===== src/rtl/mult_arbiter_pkg.sv =====
// Shared types for the two-requester multiplier arbiter.
package mult_arbiter_pkg;

    // Arbiter FSM states; the encodings match the original 2-bit values.
    typedef enum logic [1:0] {
        IDLE = 2'd0,
        CALC = 2'd1,
        ACK  = 2'd2
    } state_t;

endpackage


===== src/rtl/mult_arbiter_mult.sv =====
// Combinational unsigned multiplier, N x N -> 2N with no truncation.
module mult #(
    parameter int N = 4
) (
    input  logic [N-1:0]   a,
    input  logic [N-1:0]   b,
    output logic [2*N-1:0] p
);

    // Operands are widened first so the full 2N-bit product is formed.
    assign p = {{N{1'b0}}, a} * {{N{1'b0}}, b};

endmodule


===== src/rtl/mult_arbiter.sv =====
// Round-robin arbiter sharing one multiplier between two 4-phase
// req/ack requesters. Operands and product are registered.
module mult_arbiter
    import mult_arbiter_pkg::*;
#(
    parameter int N = 4
) (
    input  logic           Clock,
    input  logic           Resetn,
    input  logic           req0,
    input  logic [N-1:0]   a0,
    input  logic [N-1:0]   b0,
    input  logic           req1,
    input  logic [N-1:0]   a1,
    input  logic [N-1:0]   b1,
    output logic           ack0,
    output logic           ack1,
    output logic [2*N-1:0] p,
    output logic           busy
);

    state_t         state;
    logic [N-1:0]   op_a;
    logic [N-1:0]   op_b;
    logic           grant;
    logic           last;
    logic           pick;
    logic [2*N-1:0] prod;

    mult #(.N(N)) u_mult (
        .a (op_a),
        .b (op_b),
        .p (prod)
    );

    // Winner selection: a lone request wins, otherwise alternate away from last served.
    always_comb begin
        pick = 1'b0;
        if (req0 && req1) begin
            pick = ~last;
        end else if (req1) begin
            pick = 1'b1;
        end
    end

    // Arbiter FSM; busy is registered alongside the state so it equals (state != IDLE).
    always_ff @(posedge Clock or negedge Resetn) begin
        if (!Resetn) begin
            state <= IDLE;
            ack0  <= 1'b0;
            ack1  <= 1'b0;
            p     <= '0;
            busy  <= 1'b0;
            op_a  <= '0;
            op_b  <= '0;
            grant <= 1'b0;
            last  <= 1'b1;
        end else begin
            case (state)
                IDLE: begin
                    if (req0 || req1) begin
                        grant <= pick;
                        op_a  <= pick ? a1 : a0;
                        op_b  <= pick ? b1 : b0;
                        busy  <= 1'b1;
                        state <= CALC;
                    end
                end
                CALC: begin
                    p     <= prod;
                    ack0  <= ~grant;
                    ack1  <= grant;
                    state <= ACK;
                end
                ACK: begin
                    if (grant ? !req1 : !req0) begin
                        ack0  <= 1'b0;
                        ack1  <= 1'b0;
                        last  <= grant;
                        busy  <= 1'b0;
                        state <= IDLE;
                    end
                end
                default: begin
                    ack0  <= 1'b0;
                    ack1  <= 1'b0;
                    busy  <= 1'b0;
                    state <= IDLE;
                end
            endcase
        end
    end

endmodule


===== config.mk =====
export PLATFORM = asap7
export DESIGN_NAME = mult_arbiter
export DESIGN_NICKNAME = d
export VERILOG_FILES = /design/src/rtl/mult_arbiter_pkg.sv /design/src/rtl/mult_arbiter_mult.sv /design/src/rtl/mult_arbiter.sv
export SDC_FILE = /design/constraint.sdc
export NUM_CORES = 1
export LEC_CHECK = 0
export ABC_CLOCK_PERIOD_IN_PS = 460
export BUFFER_PORTS_ARGS = -buffer_cell BUFx2_ASAP7_75t_R
export CAP_MARGIN = 20
export CORE_ASPECT_RATIO = 1.2
export CORE_MARGIN = 0.5
export CORE_UTILIZATION = 53
export CORNER = TC
export CTS_BUF_LIST = BUFx2_ASAP7_75t_R BUFx4_ASAP7_75t_R BUFx8_ASAP7_75t_R
export CTS_CLUSTER_DIAMETER = 15
export DETAILED_ROUTE_END_ITERATION = 7
export GPL_ROUTABILITY_DRIVEN = 0
export PLACE_DENSITY_LB_ADDON = 0.3
export SETUP_SLACK_MARGIN = 10.0
export SLEW_MARGIN = 10
export SYNTH_ARGS = -nofsm -noshare
export SYNTH_HDL_FRONTEND = slang
export SYNTH_HIERARCHICAL = 1
export SYNTH_MINIMUM_KEEP_SIZE = 0
export SYNTH_SLANG_ARGS = --single-unit

===== constraint.sdc =====
# times in ps, capacitances in fF
create_clock -name Clock -period 460 [get_ports Clock]
set_input_delay 0 -clock Clock [delete_from_list [all_inputs] [get_ports Clock]]
set_output_delay 0 -clock Clock [all_outputs]
set_load 1 [all_outputs]

==> reports/results.ini, run 1 <==
[grt]
grt.total_usage=0.09386
grt_max_degree=24
overflow=0
grt_pass1_vias=1711
grt_pass1_wl_um=722

[detailed_routing]
wl_per_cell_um=1.265
num_vias=1820
drtPass1Iterations=2
first_iter_violations=9
drc=0
ant_nets=0
via_per_inst=5.617
wl_um=410

[synth]
ys_seq_area_frac=0.3534
ys_types=33
ys_seq_elements=23
synth_area_um2=24.67
yosysWarnings=33
synthCells=186
syn_area_per_cell_um2=0.1326
synthFlopType=DFFASRHQNx1
ys_async_sr_fraction=1.000
yosys.area.top_type_share=0.3534
synth_area_leaders=DFFASRHQNx1, AO21x1, AND2x2
synth_largest_area_cell=DFFASRHQNx1

[cells_and_area]
nets=294
diodes=0
area_growth_syn_to_layout_pct=28.13
multi_input_area_um2=14.04
drive_gt1_frac=0.4630
final_util=0.7044
num-fill-cells=249
final-seq-area_um2=8.719

[timing]
slew_headroom=0.6828
fin_ws_ps=44.35
setup_violations=0
rsz0062_at_grt=no
worst_slew_pin_slew_ps=101.5
hold_viol=0
period_minus_slack_ps=415.7
fmax_mhz=2406
finalMaxSlewViolations=0
fin_crit_sh=0.9036
fin_worst_skew_ps=5.479

[floorplanning]
start_util=0.5497
ios=31
die_area_um2=61.25
die_h_um=8.474
num_rows=27
die_x_um=7.228
core_area_um2=44.88

[place]
hpwl_um=314.1
io_buffers=30
dp_worst_setup_slack_ps=31.32

[run]
cap_violations=0

[setup_path]
cp_max_fo=6
critical_path_class=flip-flop to flip-flop
end_kind=flip-flop
cp-start-kind=flip-flop
worstPathArrival_ps=466
r2r_setup_slack_ps=44
cp.required_ps=510

[status]
outcome=finished, final reports clean

[clock_tree]
cts_buffers=3
clkLatencyLatePin_ps=50
h-tree-depth=1
cts.path.max_buffers=2
cts_root_buf=BUFx2
clock_sinks=23
cts_tree=built
cts.clk_slew.worst_paths_ps=42

[worst_hold_path]
hold_path_class=primary input to flip-flop

-- area by class of cell --
class                           instances  area share
Inverter                               29     0.04244
Timing Repair Buffer                   62      0.1471
Multi-Input combinational cell        129      0.4442
Clock inverter                          1    0.001845
Clock buffer                            3    0.006919
Tap cell                               54     0.04982
Sequential cell                        23      0.2758
Tie cell                               23     0.03183
-- per-layer routing --
metal | vias up | global-route usage | wire length (um)
M4 | 11 | 0.01688 | 22
M7 | - | 0 | 0
M2 | 989 | 0.2057 | 148
M1 | 748 | - | -
M3 | 72 | 0.2040 | 229
M5 | 0 | 0.02804 | 10
M6 | 0 | 0 | 0
-- stage by stage --
step	std cells	cell area [um^2]	hold slack [ps]	setup TNS [ps]
after floorplan	208	25.63	-26.67	-1.369
after CTS	322	31.43	1.921	0
final	324	31.61	2.411	0
after global routing	324	31.61	0.9604	0
after global placement	295	29.48	18.80	0
after detailed placement	295	29.48	19.03	0
-- placed cells by master (no fill, tap or decap), types with 3 or more instances in the layout --
cell,n
OR3x1,7
OA21x2,4
FAx1,3
OA211x2,3
DFFASRHQNx1,23
BUFx3,9
INVx1,28
OR2x2,4
AO21x1,26
XNOR2x2,5
XNOR2x1,3
NOR2x1,11
TIEHIx1,23
NAND2x1,6
OA22x2,10
BUFx2,56
AND3x1,3
AND2x2,23
AND2x4,3
-- final timing paths --
| kind | start | to | depth (start not counted) |
|---|---|---|---|
| max | op_b[3]$_DFFE_PN0P_ | p[6]$_DFFE_PN0P_ | 11 |
| min | a1[2] | op_a[2]$_DFFE_PN0P_ | 4 |
| max reg2reg | op_b[3]$_DFFE_PN0P_ | p[6]$_DFFE_PN0P_ | 11 |
| min reg2reg | busy$_DFFE_PN0P_ | busy$_DFFE_PN0P_ | 2 |
| max in group asynchronous | Resetn | last$_DFFE_PN1P_ | 4 |
| min in group asynchronous | Resetn | p[4]$_DFFE_PN0P_ | 4 |
-- cells by family after synthesis --
group | synth area share
XOR/XNOR | 0.08097
other | 0.001773
AND/OR/NAND/NOR | 0.2193
adder cells (fa/ha/maj) | 0.03073
flip-flops | 0.3534
AO/OA/AOI/OAI | 0.2382
buffers and inverters | 0.07565
-- flip-flops by register name, summed over array words and instances (netlist names) --
signal,count
p,8
op_a,4
op_b,4
state,2
ack0,1
ack1,1
busy,1
grant,1
last,1
-- Yosys cell counts, types with 3 or more instances --
library cell,n
OA22x2,10
BUFx6f,3
FAx1,3
OR2x2,4
DFFASRHQNx1,23
OA211x2,3
XNOR2x2,5
OR3x1,7
NOR2x1,11
AO21x1,26
AND3x1,3
INVx1,28
AND2x4,3
XNOR2x1,3
OA21x2,4
AND2x2,23
NAND2x1,6
-- timing repair --
action / 4_1_cts / 5_1_grt
gates resized for setup: 0 / 0
hold endpoints to repair: 35 / 0
hold buffers: 23 / 0
endpoints found under the setup margin: 0 / 1
setup buffers: 0 / 2
-- critical path: stages (launching register included) --
cell	delay, ps
DFFASRHQNx1	63
INVx1	16
AND2x2	23
XNOR2x2	35
XNOR2x2	28
FAx1	76
INVx1	22
FAx1	23
OA211x2	43
OA33x2	39
XOR2x1	26
AO21x1	22
Power of run 1 is left out: the tool's default activity adds up to more than one toggle a clock period on the data nets, which glitch-free logic cannot reach.
==> run 2, diff against run 1 <==
Settings changed: ABC_CLOCK_PERIOD_IN_PS 460 to 360.
Clock period 460 ps to 360 ps, I/O delays scaled along.
==> reports/results.ini, run 2 (synthesized netlist as in run 1, its figures left out) <==
[status]
outcome=finished, violations left
failed_checks=setup timing

[detailed_routing]
wl_um=427
drc=0
wl_m4_um=30
num_vias=1859
drtPass1Iterations=3
ant_nets=0
wl_per_cell_um=1.278
first_iter_violations=47
m3_length_um=240
via_per_inst=5.566
drt-m2-wl_um=147

[timing]
fmax_mhz=2448
fin_worst_skew_ps=4.190
finalMaxSlewViolations=0
hold_viol=0
fin_ws_ps=-48.50
tns_ps=-87.35
rsz0062_at_grt=yes
worst_slew_pin_slew_ps=100.0
setup_violations=4
fin_crit_sh=1.135
period_minus_slack_ps=408.5
slew_headroom=0.6874

[setup_path]
worstPathArrival_ps=459
critPathLaunch=op_a[1]$_DFFE_PN0P_
slowest_stage=FAx1
end_kind=flip-flop
cp_max_fo=5
crit_path_max_incr_delay_ps=69
cp-start-kind=flip-flop
critical_path_class=flip-flop to flip-flop
crit_buf_inv=2
cpLargestDelayFamily=compound AO/OA/AOI/OAI gates
cp.required_ps=411
r2r-start=op_a[1]$_DFFE_PN0P_
crit_chain=INVx2 -> AND2x4 -> XNOR2x2 -> XNOR2x2 -> FAx1 -> INVx1 -> FAx1 -> OA211x2 -> OA33x2 -> XOR2x1 -> AO21x1

[floorplanning]
start_util=0.5497
ios=31
die_area_um2=61.25
core_area_um2=44.88
die_h_um=8.474
die_x_um=7.228
num_rows=27

[place]
hpwl_um=330.3
io_buffers=30
dp_worst_setup_slack_ps=-47.91

[clock_tree]
cts_buffers=3
h-tree-depth=1
cts_tree=built
clkLatencyLatePin_ps=49
clock_sinks=23
cts.path.max_buffers=2
cts_root_buf=BUFx2
cts.clk_slew.worst_paths_ps=39

[grt]
grt_pass1_wl_um=751
grt_max_degree=24
grt_pass1_vias=1828
grt.total_usage=0.09729
overflow=0

[cells_and_area]
final_common_cell=BUFx2
nets=304
diodes=0
largest_reg_flops=8
layout.cells.most_common_list=BUFx2, INVx1, AO21x1, DFFASRHQNx1, TIEHIx1
drive_gt1_frac=0.4893
largest-register=p
area_growth_syn_to_layout_pct=32.03
largestRegisters=p x8, op_a x4, op_b x4

[run]
cap_violations=0

[worst_hold_path]
hold_path_class=primary input to asynchronous set/reset pin

[run 2: cell count changes in the layout (fill, tap and decap cells not counted)]
cell,change
BUFx3,+10
INVx1,-2
INVx2,+2
AND2x2,-1
AND2x4,+1
[run 2: per-layer routing]
metal | GRT usage | share of wire
M2 | 0.2021 | 0.34
M3 | 0.2246 | 0.56
M4 | 0.01828 | 0.070
M5 | 0.02288 | 0.021
M6 | 0 | 0
M7 | 0 | 0
[run 2: final cells by class]
cell class              instances  area, um^2
tie cells                      23       1.006
inverters                      29       1.371
clock buffers                   3      0.2187
flip-flops and latches         23       8.719
clock inverters                 1     0.05832
repair buffers                 72       5.526
multi-input cells             129       14.10
well taps                      54       1.575
fillers                       247       12.31
[run 2: final timing paths]
check                           cells after the start  slack (ps)                   to
worst min register to register                      2          71     busy$_DFFE_PN0P_
worst min-delay path                                4           4     p[7]$_DFFE_PN0P_
worst max-delay path                               11         -48     p[6]$_DFFE_PN0P_
max in group asynchronous                           4         301     last$_DFFE_PN1P_
min in group Clock                                  4           4  op_a[1]$_DFFE_PN0P_
worst max register to register                     11         -48     p[6]$_DFFE_PN0P_
[run 2: worst register-to-register path, stage delays in order (launching register included)]
cell and delay [ps]:
DFFASRHQNx1 68, INVx2 14, AND2x4 20, XNOR2x2 34, XNOR2x2 29, FAx1 69, INVx1 24, FAx1 24
OA211x2 42, OA33x2 39, XOR2x1 26, AO21x1 21
[run 2: per-stage QoR]
step	utilization	hold slack, ps	cells	area (um^2)
finish	0.7258	3.949	334	32.57
global route	0.7258	1.985	334	32.57
CTS	0.7255	2.057	334	32.56
detailed placement	0.6819	19.58	307	30.60
global placement	0.6819	19.06	307	30.60
floorplan	-	-26.67	208	25.70
[run 2: what timing repair did]
| item | CTS | global route |
|---|---|---|
| pin swaps | 8 | 6 |
| hold buffers | 23 | 0 |
| endpoints found under the hold margin | 35 | 0 |
| gates resized for setup | 0 | 1 |
| setup endpoints to repair | 4 | 5 |
| setup buffers | 1 | 0 |
Power of run 2 is left out for the same reason.
==> run 3, diff against run 2 <==
Settings changed: ABC_AREA from default to 1, CORE_UTILIZATION 53 to 54.
==> reports/results.ini, run 3 <==
[place]
io_buffers=30
dp_worst_setup_slack_ps=-29.27
hpwl_um=338.2
place_area_um2=33.53
dp_cells=336

[cells_and_area]
stdcell_count=394
layout.cells.most_common_list=BUFx2, BUFx3, INVx1, NAND2x1
final_common_cell=BUFx2
final_area_um2=37.85
area_growth_syn_to_layout_pct=38.67
largest-register=p
nets=362
final-seq-area_um2=8.719
largestRegisters=p x8, op_a x4, op_b x4
multi_input_area_um2=15.40
drive_gt1_frac=0.4852
num-fill-cells=250
diodes=0
final_util=0.7791
largest_reg_flops=8

[clock_tree]
h-tree-depth=1
cts_root_buf=BUFx2
cts.path.max_buffers=2
cts.clk_slew.worst_paths_ps=40
clkLatencyLatePin_ps=49
cts_buffers=3
cts_tree=built
clock_sinks=23

[timing]
worst_slew_pin_slew_ps=143.6
setup_violations=4
finalMaxSlewViolations=0
period_minus_slack_ps=386.4
slew_headroom=0.5514
rsz0062_at_grt=yes
fin_crit_sh=1.073
hold_viol=0
fin_ws_ps=-26.36
fmax_mhz=2588
fin_worst_skew_ps=4.521

[grt]
grt_util_m3=0.2408
overflow=0
grt_pass1_wl_um=817
grt.total_usage=0.09592
grt_pass1_vias=2076
grt-busiest-layer=M3
grt.m2_usage=0.1669
grt_max_degree=24
grt.m4_usage=0.02266

[setup_path]
cp_max_fo=4
cp.required_ps=394
cp-start-kind=flip-flop
end_kind=flip-flop
worstPathArrival_ps=420
critical_path_class=flip-flop to flip-flop
r2r_cells=13

[synth]
ys_seq_area_frac=0.3194
syn_area_per_cell_um2=0.1325
synth_largest_area_cell=DFFASRHQNx1
ys_seq_elements=23
yosys-top-cells-count=INVx1, NAND2x1, DFFASRHQNx1, NOR2x1, AOI21x1
synth_area_leaders=DFFASRHQNx1, NAND2x1, NOR2x1
yosysWarnings=33
ys_async_sr_fraction=1.000
synthCells=206
ys_types=30
synthFlopType=DFFASRHQNx1
synthMostInstantiatedCell=INVx1
yosys.area.top_type_share=0.3194
synth_area_um2=27.29

[detailed_routing]
ant_nets=0
wl_per_cell_um=1.173
drtPass1Iterations=2
drc=0
num_vias=1999
first_iter_violations=16
wl_um=462
via_per_inst=5.074

[floorplanning]
core_area_um2=48.58
ios=31
num_rows=28
start_util=0.5618
die_area_um2=65.81
die_h_um=8.787
die_x_um=7.489

[run]
cap_violations=0

[status]
outcome=finished, violations left
failed_checks=setup timing

[worst_hold_path]
hold_path_class=primary input to flip-flop
hold_depth=5

## run 3: cell types whose count changed after synthesis, moves of 8 or more
| cell | change |
|---|---|
| AND2x2 | -13 |
| AO21x1 | -15 |
| AOI21x1 | +12 |
| AOI22x1 | +8 |
| NAND2x1 | +18 |
| NAND2x2 | +8 |
| NOR2x1 | +9 |
| OA22x2 | -10 |
## run 3: layout make-up
type	count	area share
clock buffer	3	0.005778
sequential	23	0.2304
timing repair buffer	114	0.2327
inverter	41	0.05316
tap	56	0.04314
tie	23	0.02658
clock inverter	1	0.001541
multi-input combinational	133	0.4068
## run 3: logic make-up (layout without fill, tap and decap cells)
logic type	after synthesis	after routing	synth area share
and+or+nand+nor	75	75	0.2842
buffers and inverters	49	159	0.1170
other	1	23	0.001603
xor gates and xnor gates	11	11	0.06784
AOI/OAI and AO/OA	43	43	0.1827
adders and majority gates	4	4	0.02724
DFF	23	23	0.3194
## run 3: critical path, cell delays in order (launching register included)
cell and delay (ps):
DFFASRHQNx1 73, INVx2 23, NAND2x2 15, NOR2x2 12, NOR2x1 13, XOR2x2 37, FAx1 53, INVx1 27
FAx1 28, INVx1 18, OAI21x1 14, AOI21x1 16, XOR2x1 22, AO21x1 18
## run 3: metal layers
metal / routed length, um / vias to the layer above / share of wire
M3: 280 / 75 / 0.61
M7: 0 / - / 0
M6: 0 / 0 / 0
M4: 28 / 15 / 0.061
M5: 11 / 0 / 0.024
M2: 140 / 1059 / 0.30
M1: - / 850 / -
## run 3: worst paths after layout
kind | from | to | slack, ps
max reg2reg | op_a[1]$_DFFE_PN0P_ | p[6]$_DFFE_PN0P_ | -26
min reg2reg | ack1$_DFFE_PN0P_ | ack1$_DFFE_PN0P_ | 54
min in group asynchronous | Resetn | ack1$_DFFE_PN0P_ | 3
min | a0[1] | op_a[1]$_DFFE_PN0P_ | 2
max in group asynchronous | Resetn | last$_DFFE_PN1P_ | 302
max | op_a[1]$_DFFE_PN0P_ | p[6]$_DFFE_PN0P_ | -26
## run 3: timing repair
item	4_1_cts	5_1_grt
setup buffers	1	3
resized for setup	3	0
endpoints found under the setup margin	5	5
hold endpoints to repair	33	0
hold buffers	50	0
pin swaps	4	5
## run 3: metrics by stage
step           TNS (ps)  hold slack, ps
5_1_grt          -142.1           2.438
3_5_place_dp     -84.13           18.68
4_1_cts          -81.32       0.0009368
2_1_floorplan    -102.8          -26.67
3_3_place_gp     -40.34           19.00
6_report         -74.52           2.448
Power of run 3 is left out for the same reason.
